`src/rtl/pc_sequencer.sv`:
```
// Program-counter stage: holds the current PC, steps it sequentially while
// running, applies taken branches (relative or absolute) and freezes on halt.
// Start/Running/Done let a top level launch a program and observe completion.
//
// Optional feature macro: PC_CYCLE_CNT_EN
//   When defined, adds the CNT_W parameter and the CycleCnt output, a
//   saturating count of clock edges spent in RUN (halting edge included).
//
// State is exposed on state_dbg for checkers. The encodings are
// 0 = IDLE, 1 = RUN, 2 = DONE, and 3 is unused.
//
// Handshake: Start is a single-cycle request. It is accepted on any edge
// where the registered state is IDLE or DONE and Reset is low, and ignored
// otherwise. Branch and Halt are only honoured on edges where the state is
// RUN.
module pc_sequencer #(
  parameter int              PC_W     = 8,
  parameter logic [PC_W-1:0] RESET_PC = '0
`ifdef PC_CYCLE_CNT_EN
  ,
  parameter int              CNT_W    = 16
`endif
) (
  input  logic            CLK,
  input  logic            Reset,
  input  logic            Start,
  input  logic [PC_W-1:0] StartAddr,
  input  logic            Branch,
  input  logic            BranchRel,
  input  logic [PC_W-1:0] Target,
  input  logic            Halt,
  output logic [PC_W-1:0] PC,
  output logic            Running,
  output logic            Done,
`ifdef PC_CYCLE_CNT_EN
  output logic [CNT_W-1:0] CycleCnt,
`endif
  output logic [1:0]      state_dbg
);

  localparam logic [1:0] S_IDLE = 2'd0;
  localparam logic [1:0] S_RUN  = 2'd1;
  localparam logic [1:0] S_DONE = 2'd2;

  localparam logic [PC_W-1:0] PC_ONE = {{(PC_W-1){1'b0}}, 1'b1};

  logic [1:0]      state_q, state_d;
  logic [PC_W-1:0] pc_q, pc_d;

  // Next-state and next-PC selection. In RUN the priority is
  // Halt > Branch > increment. A relative Target is already PC_W wide, so
  // sign-extending it to PC_W is the identity, and the modulo-2^PC_W add
  // handles negative offsets.
  always_comb begin
    state_d = state_q;
    pc_d    = pc_q;
    case (state_q)
      S_IDLE, S_DONE: begin
        if (Start) begin
          pc_d    = StartAddr;
          state_d = S_RUN;
        end
      end
      S_RUN: begin
        if (Halt) begin
          state_d = S_DONE;
        end else if (Branch) begin
          pc_d = BranchRel ? (pc_q + Target) : Target;
        end else begin
          pc_d = pc_q + PC_ONE;
        end
      end
      default: begin
        state_d = S_IDLE;
      end
    endcase
  end

  // State and PC registers. Reset overrides every other input.
  always_ff @(posedge CLK) begin
    if (Reset) begin
      state_q <= S_IDLE;
      pc_q    <= RESET_PC;
    end else begin
      state_q <= state_d;
      pc_q    <= pc_d;
    end
  end

  assign PC        = pc_q;
  assign Running   = (state_q == S_RUN);
  assign Done      = (state_q == S_DONE);
  assign state_dbg = state_q;

`ifdef PC_CYCLE_CNT_EN
  logic [CNT_W-1:0] cnt_q, cnt_d;
  logic             start_acc;

  assign start_acc = Start && ((state_q == S_IDLE) || (state_q == S_DONE));

  // RUN-cycle counter: cleared on an accepted Start and saturates at all-ones.
  always_comb begin
    cnt_d = cnt_q;
    if (start_acc) begin
      cnt_d = '0;
    end else if ((state_q == S_RUN) && (cnt_q != {CNT_W{1'b1}})) begin
      cnt_d = cnt_q + {{(CNT_W-1){1'b0}}, 1'b1};
    end
  end

  // Counter register.
  always_ff @(posedge CLK) begin
    if (Reset) begin
      cnt_q <= '0;
    end else begin
      cnt_q <= cnt_d;
    end
  end

  assign CycleCnt = cnt_q;
`endif

endmodule

```
`config.mk`:
```
export PLATFORM = asap7
export DESIGN_NAME = pc_sequencer
export DESIGN_NICKNAME = d
export VERILOG_FILES = /design/src/rtl/pc_sequencer.sv
export SDC_FILE = /design/constraint.sdc
export NUM_CORES = 1
export LEC_CHECK = 0
export BUFFER_PORTS_ARGS = -buffer_cell BUFx2_ASAP7_75t_R
export CAP_MARGIN = 20
export CORE_MARGIN = 1.5
export CORE_UTILIZATION = 30
export CORNER = TC
export DETAILED_ROUTE_END_ITERATION = 8
export PLACE_DENSITY = 0.63
export SYNTH_ARGS = -nofsm -noshare
export SYNTH_HDL_FRONTEND = slang
export SYNTH_SLANG_ARGS = --single-unit
```
`constraint.sdc`:
```
# times in ps, capacitances in fF
create_clock -name CLK -period 620 [get_ports CLK]
set_input_delay 124 -clock CLK [delete_from_list [all_inputs] [get_ports CLK]]
set_output_delay 124 -clock CLK [all_outputs]
set_load 0.5 [all_outputs]
```
==> impl_metrics.py, run 1 <==
metrics = {
    "sta": {
        "setup_slack_ps": 263,
        "tns_ps": 0,
        "clock.fmax_mhz": 2800,
        "fin_skew_ps": 2.48,
        "period_minus_slack_ps": 357,
        "drv_slew": 0,
        "hold_ws_ps": 88.8,
        "rsz0062_at_grt": "no",
        "tightest_slew_ps": 106,
        "finalHoldViolations": 0,
        "min_period_over_period": 0.576,
        "relSlewSlack": 0.668,
        "setup_viol": 0,
    },
    "clock_network": {
        "cts.sinks": 10,
        "path_clk_slew_ps": 19,
        "hold_buffers": 0,
        "cts_root_buf": "BUFx2",
        "ctsResizeCount": 0,
        "postCtsSetupRepairBufs": 0,
        "ctsLongestPathBuffers": 2,
        "htreeDepth": 1,
        "cts_buffers": 3,
        "clock_latency_ps": 40,
        "cts_tree": "built",
    },
    "routing": {
        "post_drt_wl_per_cell_um": 1.77,
        "wl_m3_um": 192,
        "route.m4.wl_um": 39,
        "firstDrtPassIters": 3,
        "viasPerCell": 6.50,
        "initialDrtViolationCount": 34,
        "route.detailed.drc": 0,
        "wl_m2_um": 172,
        "num_vias": 1561,
        "route.antenna.remaining_nets": 0,
        "drt_wl_total_um": 425,
    },
    "setup_path": {
        "path_buf_inv": 2,
        "start_kind": "flop",
        "crit_path_end_kind": "flop",
        "critPathRequiredTime_ps": 649,
        "worstReg2RegStart": "PC[0]$_SDFFE_PP0P_",
        "reg2reg_to": "PC[6]$_SDFFE_PP0P_",
        "rr_worst_depth": 10,
        "crit_type": "flop to flop",
        "slowest_stage": "DFFHQNx1",
        "reg2reg_setup_slack_ps": 263,
        "cp.arrival_ps": 386,
        "cpPeakStageDelay_ps": 71,
        "critPathMaxFanout": 7,
        "critPathTopFamily": "compound AO/OA/AOI/OAI gates",
        "worstPathCellList": "INVx1, AND2x2, FAx1, INVx1, MAJx2, AO221x1, AND3x1, OA21x2, XNOR2x2, AO221x1",
    },
    "pwr": {
        "swShare": 0.362,
        "power_density_mw_per_mm2": 3310,
        "p_int_mw": 0.0440,
        "max-vdd-ir-drop_mv": 0.712,
        "power_frac_seq": 0.353,
        "switchingPower_mw": 0.0250,
        "clockPowerShare": 0.169,
        "p_leak_nw": 16.4,
        "comb_power_share": 0.477,
    },
    "synth": {
        "ys_top_cells_by_count": "INVx1, AO21x1, DFFHQNx1, NAND2x1, AND2x2",
        "yosysMostFrequentCell": "INVx1",
        "syn_inst": 157,
        "syn_area_um2": 17.3,
        "yosys.area.top_type": "DFFHQNx1",
        "synthArstFlopShare": 0,
        "ys.flop_type": "DFFHQNx1",
        "yosys-top-cells-area": "DFFHQNx1, AO21x1, XNOR2x2",
        "yosysUniqueCellTypes": 34,
        "yosys_warnings": 1,
        "seq_area_frac_synth": 0.168,
        "ys_ff_latch": 10,
        "post_synth.cell_area_avg_um2": 0.110,
        "syn_nets": 180,
        "synth_top_area_share": 0.168,
    },
    "floorplan": {
        "initial_core_util": 0.314,
        "pin_count": 34,
        "dieWidth_um": 10.6,
        "dieArea_um2": 112,
        "dieHeight_um": 10.6,
        "coreArea_um2": 55.1,
        "rows": 27,
    },
    "grt": {
        "grt_pass1_vias": 1447,
        "grt_use_total": 0.0458,
        "grt_first_pass_wirelength_um": 670,
        "grt_max_degree": 15,
        "globalRouteOverflowTotal": 0,
    },
    "worst_hold_path": {
        "min-delay-start": "PC[7]$_SDFFE_PP0P_",
        "min_to": "PC[7]$_SDFFE_PP0P_",
        "whs_path_depth": 2,
        "hold_class": "flop to flop",
    },
    "placement": {
        "dpl.hpwl_um": 338,
        "post_dp_cell_area_um2": 20.7,
        "pre_cts_slack_ps": 228,
        "gp_congestion": 0.516,
        "port-buffer-count": 33,
    },
    "finish": {
        "fill_cells": 313,
        "final-seq-area_um2": 2.92,
        "fin_nets": 211,
        "drive_above_1_share": 0.414,
        "synthToLayoutAreaGrowth_pct": 20.5,
        "multi_input_area_um2": 12.7,
        "fin_util": 0.379,
        "antennaDiodeCount": 0,
        "final_area_um2": 20.9,
    },
    "run": {
        "max_cap_viol_count": 0,
    },
    "outcome": {
        "outcome": "completed",
    },
}
[sequential cells by signal, indices dropped and copies added (netlist names)]
signal,cells
PC,8
state_dbg,2
[placed cells by master, fill, tap and decap left out, types with 4 or more instances in the layout]
cell,Yosys,layout
MAJx2,4,4
OR3x1,7,7
OA211x2,8,8
OR4x1,5,5
AND2x2,9,9
XNOR2x2,7,7
AO32x1,4,4
NAND2x1,10,10
BUFx2,4,36
AO22x1,7,7
AND3x1,8,8
DFFHQNx1,10,10
OA21x2,6,6
INVx1,22,22
AO21x1,17,17
[stage by stage]
step / std cells / power, mW
floorplan: 157 / 0.0516
global placement: 237 / 0.0581
detailed placement: 237 / 0.0581
CTS: 240 / 0.0693
global route: 240 / 0.0719
finish: 240 / 0.0690
[kinds of logic (layout without fill, tap and decap cells)]
logic type / Yosys count / after routing / share of synthesized area
AO/OA/AOI/OAI: 52 / 52 / 0.341
AND/OR/NAND/NOR: 50 / 50 / 0.265
buffers and inverters: 31 / 60 / 0.0993
flip-flops: 10 / 10 / 0.168
XOR/XNOR: 9 / 9 / 0.0842
adder cells (fa/ha/maj): 5 / 5 / 0.0421
[worst register-to-register path: stages, from the launching register on]
cell and delay [ps]:
DFFHQNx1 71, INVx1 34, AND2x2 34, FAx1 28, INVx1 18, MAJx2 34
AO221x1 35, AND3x1 20, OA21x2 24, XNOR2x2 28, AO221x1 23
[routing by layer]
layer	vias up	part of all wire	track usage
M7	-	0	0
M6	0	0	0
M5	0	0.047	0.0149
M4	22	0.092	0.0148
M3	97	0.45	0.0858
M2	821	0.40	0.107
M1	621	-	-
[power groups by stage]
stage | combinational (mW) | clock, mW | sequential (mW)
2_1_floorplan | 0.0277 | 0 | 0.0239
3_3_place_gp | 0.0330 | 0 | 0.0251
3_5_place_dp | 0.0331 | 0 | 0.0251
4_1_cts | 0.0332 | 0.0118 | 0.0244
5_1_grt | 0.0348 | 0.0125 | 0.0246
6_report | 0.0329 | 0.0117 | 0.0244
[how the worst max path moves through the flow]
stage / start / endpoint / slack [ps] / cells past startpoint
CTS: state_dbg[0]$_SDFFE_PP0P_ / Running / 261 / 4
floorplan: Target[0] / PC[6]$_SDFFE_PP0P_ / 255 / 9
finish: PC[0]$_SDFFE_PP0P_ / PC[6]$_SDFFE_PP0P_ / 263 / 10
global placement: Target[0] / PC[6]$_SDFFE_PP0P_ / 230 / 10
detailed placement: Target[0] / PC[6]$_SDFFE_PP0P_ / 228 / 10
global route: PC[0]$_SDFFE_PP0P_ / PC[6]$_SDFFE_PP0P_ / 248 / 10
[cell type report]
cell class / instances / area share
Multi-Input combinational cell: 116 / 0.608
Sequential cell: 10 / 0.140
Tap cell: 54 / 0.0754
Inverter: 24 / 0.0517
Timing Repair Buffer: 33 / 0.115
Clock buffer: 3 / 0.0105
(Power assumes the default switching activity.)
==> inputs of run 2 (changes only) <==
--- a/config.mk
+++ b/config.mk
@@ -5,6 +5,7 @@
 export SDC_FILE = /design/constraint.sdc
 export NUM_CORES = 1
 export LEC_CHECK = 0
+export ABC_AREA = 1
 export BUFFER_PORTS_ARGS = -buffer_cell BUFx2_ASAP7_75t_R
 export CAP_MARGIN = 20
 export CORE_MARGIN = 1.5
==> constraint.sdc (replaced) <==
# times in ps, capacitances in fF
create_clock -name CLK -period 360 [get_ports CLK]
set_input_delay 72 -clock CLK [delete_from_list [all_inputs] [get_ports CLK]]
set_output_delay 72 -clock CLK [all_outputs]
set_load 0.5 [all_outputs]
==> impl_metrics.py, run 2 <==
metrics = {
    "floorplan": {
        "coreArea_um2": 58.4,
        "rows": 28,
        "pin_count": 34,
        "dieArea_um2": 116,
        "initial_core_util": 0.311,
        "dieHeight_um": 10.8,
        "dieWidth_um": 10.8,
    },
    "pwr": {
        "p_leak_nw": 17.4,
        "max-vdd-ir-drop_mv": 1.24,
        "power_density_mw_per_mm2": 5910,
        "power_frac_seq": 0.313,
        "p_int_mw": 0.0782,
        "swShare": 0.401,
        "total_power_mw": 0.131,
        "clockPowerShare": 0.204,
        "switchingPower_mw": 0.0524,
        "comb_power_share": 0.483,
    },
    "synth": {
        "yosysMostFrequentCell": "OAI21x1",
        "synth_top_area_share": 0.161,
        "synthArstFlopShare": 0,
        "syn_area_um2": 18.2,
        "syn_nets": 184,
        "post_synth.cell_area_avg_um2": 0.113,
        "yosys_warnings": 1,
        "yosysUniqueCellTypes": 34,
        "syn_inst": 161,
        "ys_top_cells_by_count": "OAI21x1, INVx1, NAND2x1, NOR2x1, AO21x1",
        "yosys.area.top_type": "DFFHQNx1",
        "seq_area_frac_synth": 0.161,
        "ys_ff_latch": 10,
        "ys.flop_type": "DFFHQNx1",
        "yosys-top-cells-area": "DFFHQNx1, OAI21x1, NAND2x1",
    },
    "sta": {
        "tightest_slew_ps": 76.7,
        "rsz0062_at_grt": "no",
        "min_period_over_period": 0.774,
        "setup_slack_ps": 81.5,
        "fin_skew_ps": 2.45,
        "tns_ps": 0,
        "relSlewSlack": 0.760,
        "clock.fmax_mhz": 3590,
        "drv_slew": 0,
        "setup_viol": 0,
        "finalHoldViolations": 0,
        "period_minus_slack_ps": 279,
    },
    "placement": {
        "port-buffer-count": 33,
        "pre_cts_slack_ps": 52.9,
        "post_dp_cell_area_um2": 21.8,
        "gp_congestion": 0.523,
        "dpl.hpwl_um": 327,
    },
    "outcome": {
        "outcome": "completed",
    },
    "finish": {
        "fin_nets": 219,
        "synthToLayoutAreaGrowth_pct": 21.9,
        "final_area_um2": 22.1,
        "drive_above_1_share": 0.400,
        "antennaDiodeCount": 0,
        "mostFrequentLayoutCell": "BUFx2",
        "final_cell_mix": "BUFx2, OAI21x1, INVx1, NAND2x1, NOR2x1",
        "fin_util": 0.379,
        "largest_reg_flops": 8,
    },
    "clock_network": {
        "cts_root_buf": "BUFx2",
        "path_clk_slew_ps": 23,
        "cts.sinks": 10,
        "ctsResizeCount": 0,
        "htreeDepth": 1,
        "postCtsSetupRepairBufs": 0,
        "cts_tree": "built",
        "hold_buffers": 0,
        "clock_latency_ps": 41,
        "ctsLongestPathBuffers": 2,
        "cts_buffers": 3,
    },
    "setup_path": {
        "crit_path_end_kind": "flop",
        "cp.arrival_ps": 307,
        "critPathMaxFanout": 4,
        "critPathRequiredTime_ps": 389,
        "crit_type": "flop to flop",
        "start_kind": "flop",
    },
    "routing": {
        "wl_m3_um": 158,
        "route.antenna.remaining_nets": 0,
        "wl_m2_um": 165,
        "initialDrtViolationCount": 32,
        "drt_wl_total_um": 384,
        "route.m4.wl_um": 41,
        "firstDrtPassIters": 2,
        "post_drt_wl_per_cell_um": 1.53,
        "route.detailed.drc": 0,
        "viasPerCell": 5.62,
        "num_vias": 1410,
    },
    "grt": {
        "grt_pass1_vias": 1376,
        "grt_use_total": 0.0421,
        "grt_max_degree": 11,
        "globalRouteOverflowTotal": 0,
        "grt_first_pass_wirelength_um": 621,
    },
    "run": {
        "max_cap_viol_count": 0,
    },
    "worst_hold_path": {
        "hold_class": "primary input to flop",
    },
}
-- run 2: cell count changes after synthesis, moves of 6 or more --
cell     change
AO22x1       -6
AND3x1       -7
OR3x1        -6
AOI21x1     +10
INVx2        +7
OAI21x1     +17
NOR2x1      +12
OA211x2      -8
NAND2x1      +7
-- run 2: final timing paths --
check                     start                         to  depth (start not counted)  slack [ps]
max reg2reg  PC[0]$_SDFFE_PP0P_         PC[4]$_SDFFE_PP0P_                          9          81
max          PC[0]$_SDFFE_PP0P_         PC[4]$_SDFFE_PP0P_                          9          81
min                       Reset  state_dbg[1]$_SDFFE_PP0P_                          2          44
min reg2reg  PC[6]$_SDFFE_PP0P_         PC[6]$_SDFFE_PP0P_                          3          85
-- run 2: layout make-up --
| cell class | instances | area [um2] |
|---|---|---|
| repair buffers | 34 | 2.49 |
| flip-flops and latches | 10 | 2.92 |
| multi-input cells | 119 | 13.3 |
| fillers | 328 | 36.2 |
| well taps | 56 | 1.63 |
| clock buffers | 4 | 0.335 |
| inverters | 28 | 1.43 |
-- run 2: power groups by stage --
stage | registers, mW | clock network (mW) | logic (mW)
3_5_place_dp | 0.0423 | 0 | 0.0635
3_3_place_gp | 0.0423 | 0 | 0.0634
4_1_cts | 0.0410 | 0.0272 | 0.0637
6_report | 0.0409 | 0.0266 | 0.0631
5_1_grt | 0.0412 | 0.0280 | 0.0668
2_1_floorplan | 0.0415 | 0 | 0.0523
-- run 2: logic make-up after synthesis --
kind of cell,share of synthesized area
DFF,0.161
xor gates and xnor gates,0.0980
AOI/OAI and AO/OA,0.349
buffers and inverters,0.105
and+or+nand+nor,0.276
adders and majority gates,0.0112
-- run 2: metal layers --
layer,vias up,part of all wire,track usage
M7,-,0,0
M6,0,0,0
M5,0,0.047,0.0121
M4,15,0.11,0.0206
M3,73,0.41,0.0778
M2,733,0.43,0.0950
M1,589,-,-
-- run 2: through the flow --
step	instances	hold slack (ps)
floorplan	161	66.7
global placement	247	85.8
detailed placement	247	85.8
CTS	251	42.5
global route	251	42.6
finish	251	44.0
-- run 2: worst max-delay path: stages (launching register included) --
cell      delay (ps)
DFFHQNx1          76
NOR2x1            26
FAx1              25
INVx1             19
NAND3x1           28
OA21x2            29
XOR2x2            27
NAND2x1           12
AOI21x1           12
OAI21x1           13
==> inputs of run 3 (changes only) <==
--- a/config.mk
+++ b/config.mk
@@ -5,14 +5,14 @@
 export SDC_FILE = /design/constraint.sdc
 export NUM_CORES = 1
 export LEC_CHECK = 0
-export ABC_AREA = 1
+export ABC_AREA = 0
 export BUFFER_PORTS_ARGS = -buffer_cell BUFx2_ASAP7_75t_R
 export CAP_MARGIN = 20
 export CORE_MARGIN = 1.5
 export CORE_UTILIZATION = 30
 export CORNER = TC
 export DETAILED_ROUTE_END_ITERATION = 8
-export PLACE_DENSITY = 0.63
+export PLACE_DENSITY = 0.65
 export SYNTH_ARGS = -nofsm -noshare
 export SYNTH_HDL_FRONTEND = slang
 export SYNTH_SLANG_ARGS = --single-unit
==> constraint.sdc (replaced) <==
# times in ps, capacitances in fF
create_clock -name CLK -period 250 [get_ports CLK]
set_input_delay 50 -clock CLK [delete_from_list [all_inputs] [get_ports CLK]]
set_output_delay 50 -clock CLK [all_outputs]
set_load 0.5 [all_outputs]
==> impl_metrics.py, run 3 (synthesis results as in run 1) <==
metrics = {
    "sta": {
        "tightest_slew_ps": 54.3,
        "setup_viol": 6,
        "fin_skew_ps": 2.17,
        "min_period_over_period": 1.21,
        "rsz0062_at_grt": "yes",
        "tns_ps": -243,
        "setup_slack_ps": -53.1,
        "relSlewSlack": 0.830,
        "drv_slew": 0,
        "clock.fmax_mhz": 3300,
        "finalHoldViolations": 0,
        "hold_ws_ps": 21.0,
        "period_minus_slack_ps": 303,
    },
    "grt": {
        "grt_use_total": 0.0492,
        "grt_pass1_vias": 1576,
        "globalRouteOverflowTotal": 0,
        "grt_first_pass_wirelength_um": 712,
        "grt_max_degree": 12,
    },
    "clock_network": {
        "hold_buffers": 0,
        "clock_latency_ps": 42,
        "cts_root_buf": "BUFx2",
        "cts_tree": "built",
        "htreeDepth": 1,
        "ctsLongestPathBuffers": 2,
        "cts.sinks": 10,
        "cts_buffers": 3,
        "path_clk_slew_ps": 23,
    },
    "setup_path": {
        "cpMostUsedCell": "AO221x1",
        "slowest_stage": "DFFHQNx1",
        "crit_type": "flop to flop",
        "critPathRequiredTime_ps": 281,
        "crit_path_end_kind": "flop",
        "cpPeakStageDelay_ps": 61,
        "worstPathCellList": "INVx2, AND2x4, FAx1, INVx1, MAJx2, AO221x1, AND3x1, OA21x2, XNOR2x2, AO221x1",
        "cp.arrival_ps": 334,
        "critPathMaxFanout": 2,
        "start_kind": "flop",
    },
    "finish": {
        "final_cell_mix": "BUFx3, BUFx2, INVx1",
        "synthToLayoutAreaGrowth_pct": 44.7,
        "mostFrequentLayoutCell": "BUFx3",
        "antennaDiodeCount": 0,
        "fill_cells": 318,
        "fin_nets": 254,
        "largest_reg_flops": 8,
        "fin_cells": 284,
        "drive_above_1_share": 0.530,
    },
    "routing": {
        "post_drt_wl_per_cell_um": 1.58,
        "firstDrtPassIters": 3,
        "num_vias": 1731,
        "viasPerCell": 6.10,
        "drt_wl_total_um": 449,
        "initialDrtViolationCount": 35,
        "route.antenna.remaining_nets": 0,
        "route.detailed.drc": 0,
    },
    "pwr": {
        "max-vdd-ir-drop_mv": 1.70,
        "power_density_mw_per_mm2": 8320,
        "p_leak_nw": 23.1,
        "total_power_mw": 0.209,
    },
    "floorplan": {
        "dieWidth_um": 10.6,
        "coreArea_um2": 55.1,
        "rows": 27,
        "dieHeight_um": 10.6,
        "pin_count": 34,
        "dieArea_um2": 112,
        "initial_core_util": 0.314,
    },
    "worst_hold_path": {
        "hold_class": "primary input to flop",
    },
    "outcome": {
        "violations": "setup timing",
        "outcome": "complete, but fails checks",
    },
    "run": {
        "max_cap_viol_count": 0,
    },
    "placement": {
        "port-buffer-count": 33,
        "gp_congestion": 0.511,
        "dp.cells": 275,
        "dpl.hpwl_um": 373,
    },
}
-- run 3: path summary, 6_finish.rpt --
| path | from | cells after the start | end | slack, ps |
|---|---|---|---|---|
| worst min register to register | PC[6]$_SDFFE_PP0P_ | 2 | PC[6]$_SDFFE_PP0P_ | 83 |
| worst max register to register | PC[0]$_SDFFE_PP0P_ | 10 | PC[6]$_SDFFE_PP0P_ | -53 |
| worst min-delay path | Reset | 2 | state_dbg[1]$_SDFFE_PP0P_ | 21 |
| worst max-delay path | PC[0]$_SDFFE_PP0P_ | 10 | PC[6]$_SDFFE_PP0P_ | -53 |
-- run 3: metal layers --
metal | vias to the layer above | global-route usage | wire length [um]
M1 | 709 | - | -
M2 | 898 | 0.112 | 184
M3 | 107 | 0.0922 | 197
M4 | 17 | 0.0234 | 53
M5 | 0 | 0.0112 | 14
M6 | 0 | 0 | 0
M7 | - | 0 | 0
-- run 3: power by group --
group / internal (mW) / switching [mW]
Clock: 0.0196 / 0.0196
Sequential: 0.0532 / 0.00357
Combinational: 0.0652 / 0.0474
Total: 0.138 / 0.0705
-- run 3: worst max-delay path: cells and delay by family (launching register included) --
kind                       cells  cell delay [ps]
DFF                            1               61
and+or+nand+nor                2               39
adders and majority gates      2               57
buffers and inverters          2               28
AOI/OAI and AO/OA              3               80
xor gates and xnor gates       1               28
-- run 3: area by class of cell --
| class | count | area, um2 | share of cell area |
|---|---|---|---|
| Inverter | 24 | 1.09 | 0.0436 |
| Multi-Input combinational cell | 116 | 12.7 | 0.508 |
| Sequential cell | 10 | 2.92 | 0.116 |
| Timing Repair Buffer | 76 | 6.40 | 0.255 |
| Tap cell | 54 | 1.57 | 0.0628 |
| Clock buffer | 4 | 0.335 | 0.0134 |
-- run 3: metrics by stage --
stage,area (um2),utilization,worst slack (ps)
after floorplan,17.4,-,-77.2
after global placement,24.2,0.439,-58.1
after detailed placement,24.2,0.439,-60.0
after CTS,25.0,0.453,-53.1
after global routing,25.1,0.455,-60.6
final,25.1,0.455,-53.1
-- run 3: what timing repair did --
action / CTS / global route
endpoints found under the setup margin: 6 / 6
resized for setup: 2 / 0
pin swaps: 10 / 2
setup buffers: 4 / 1
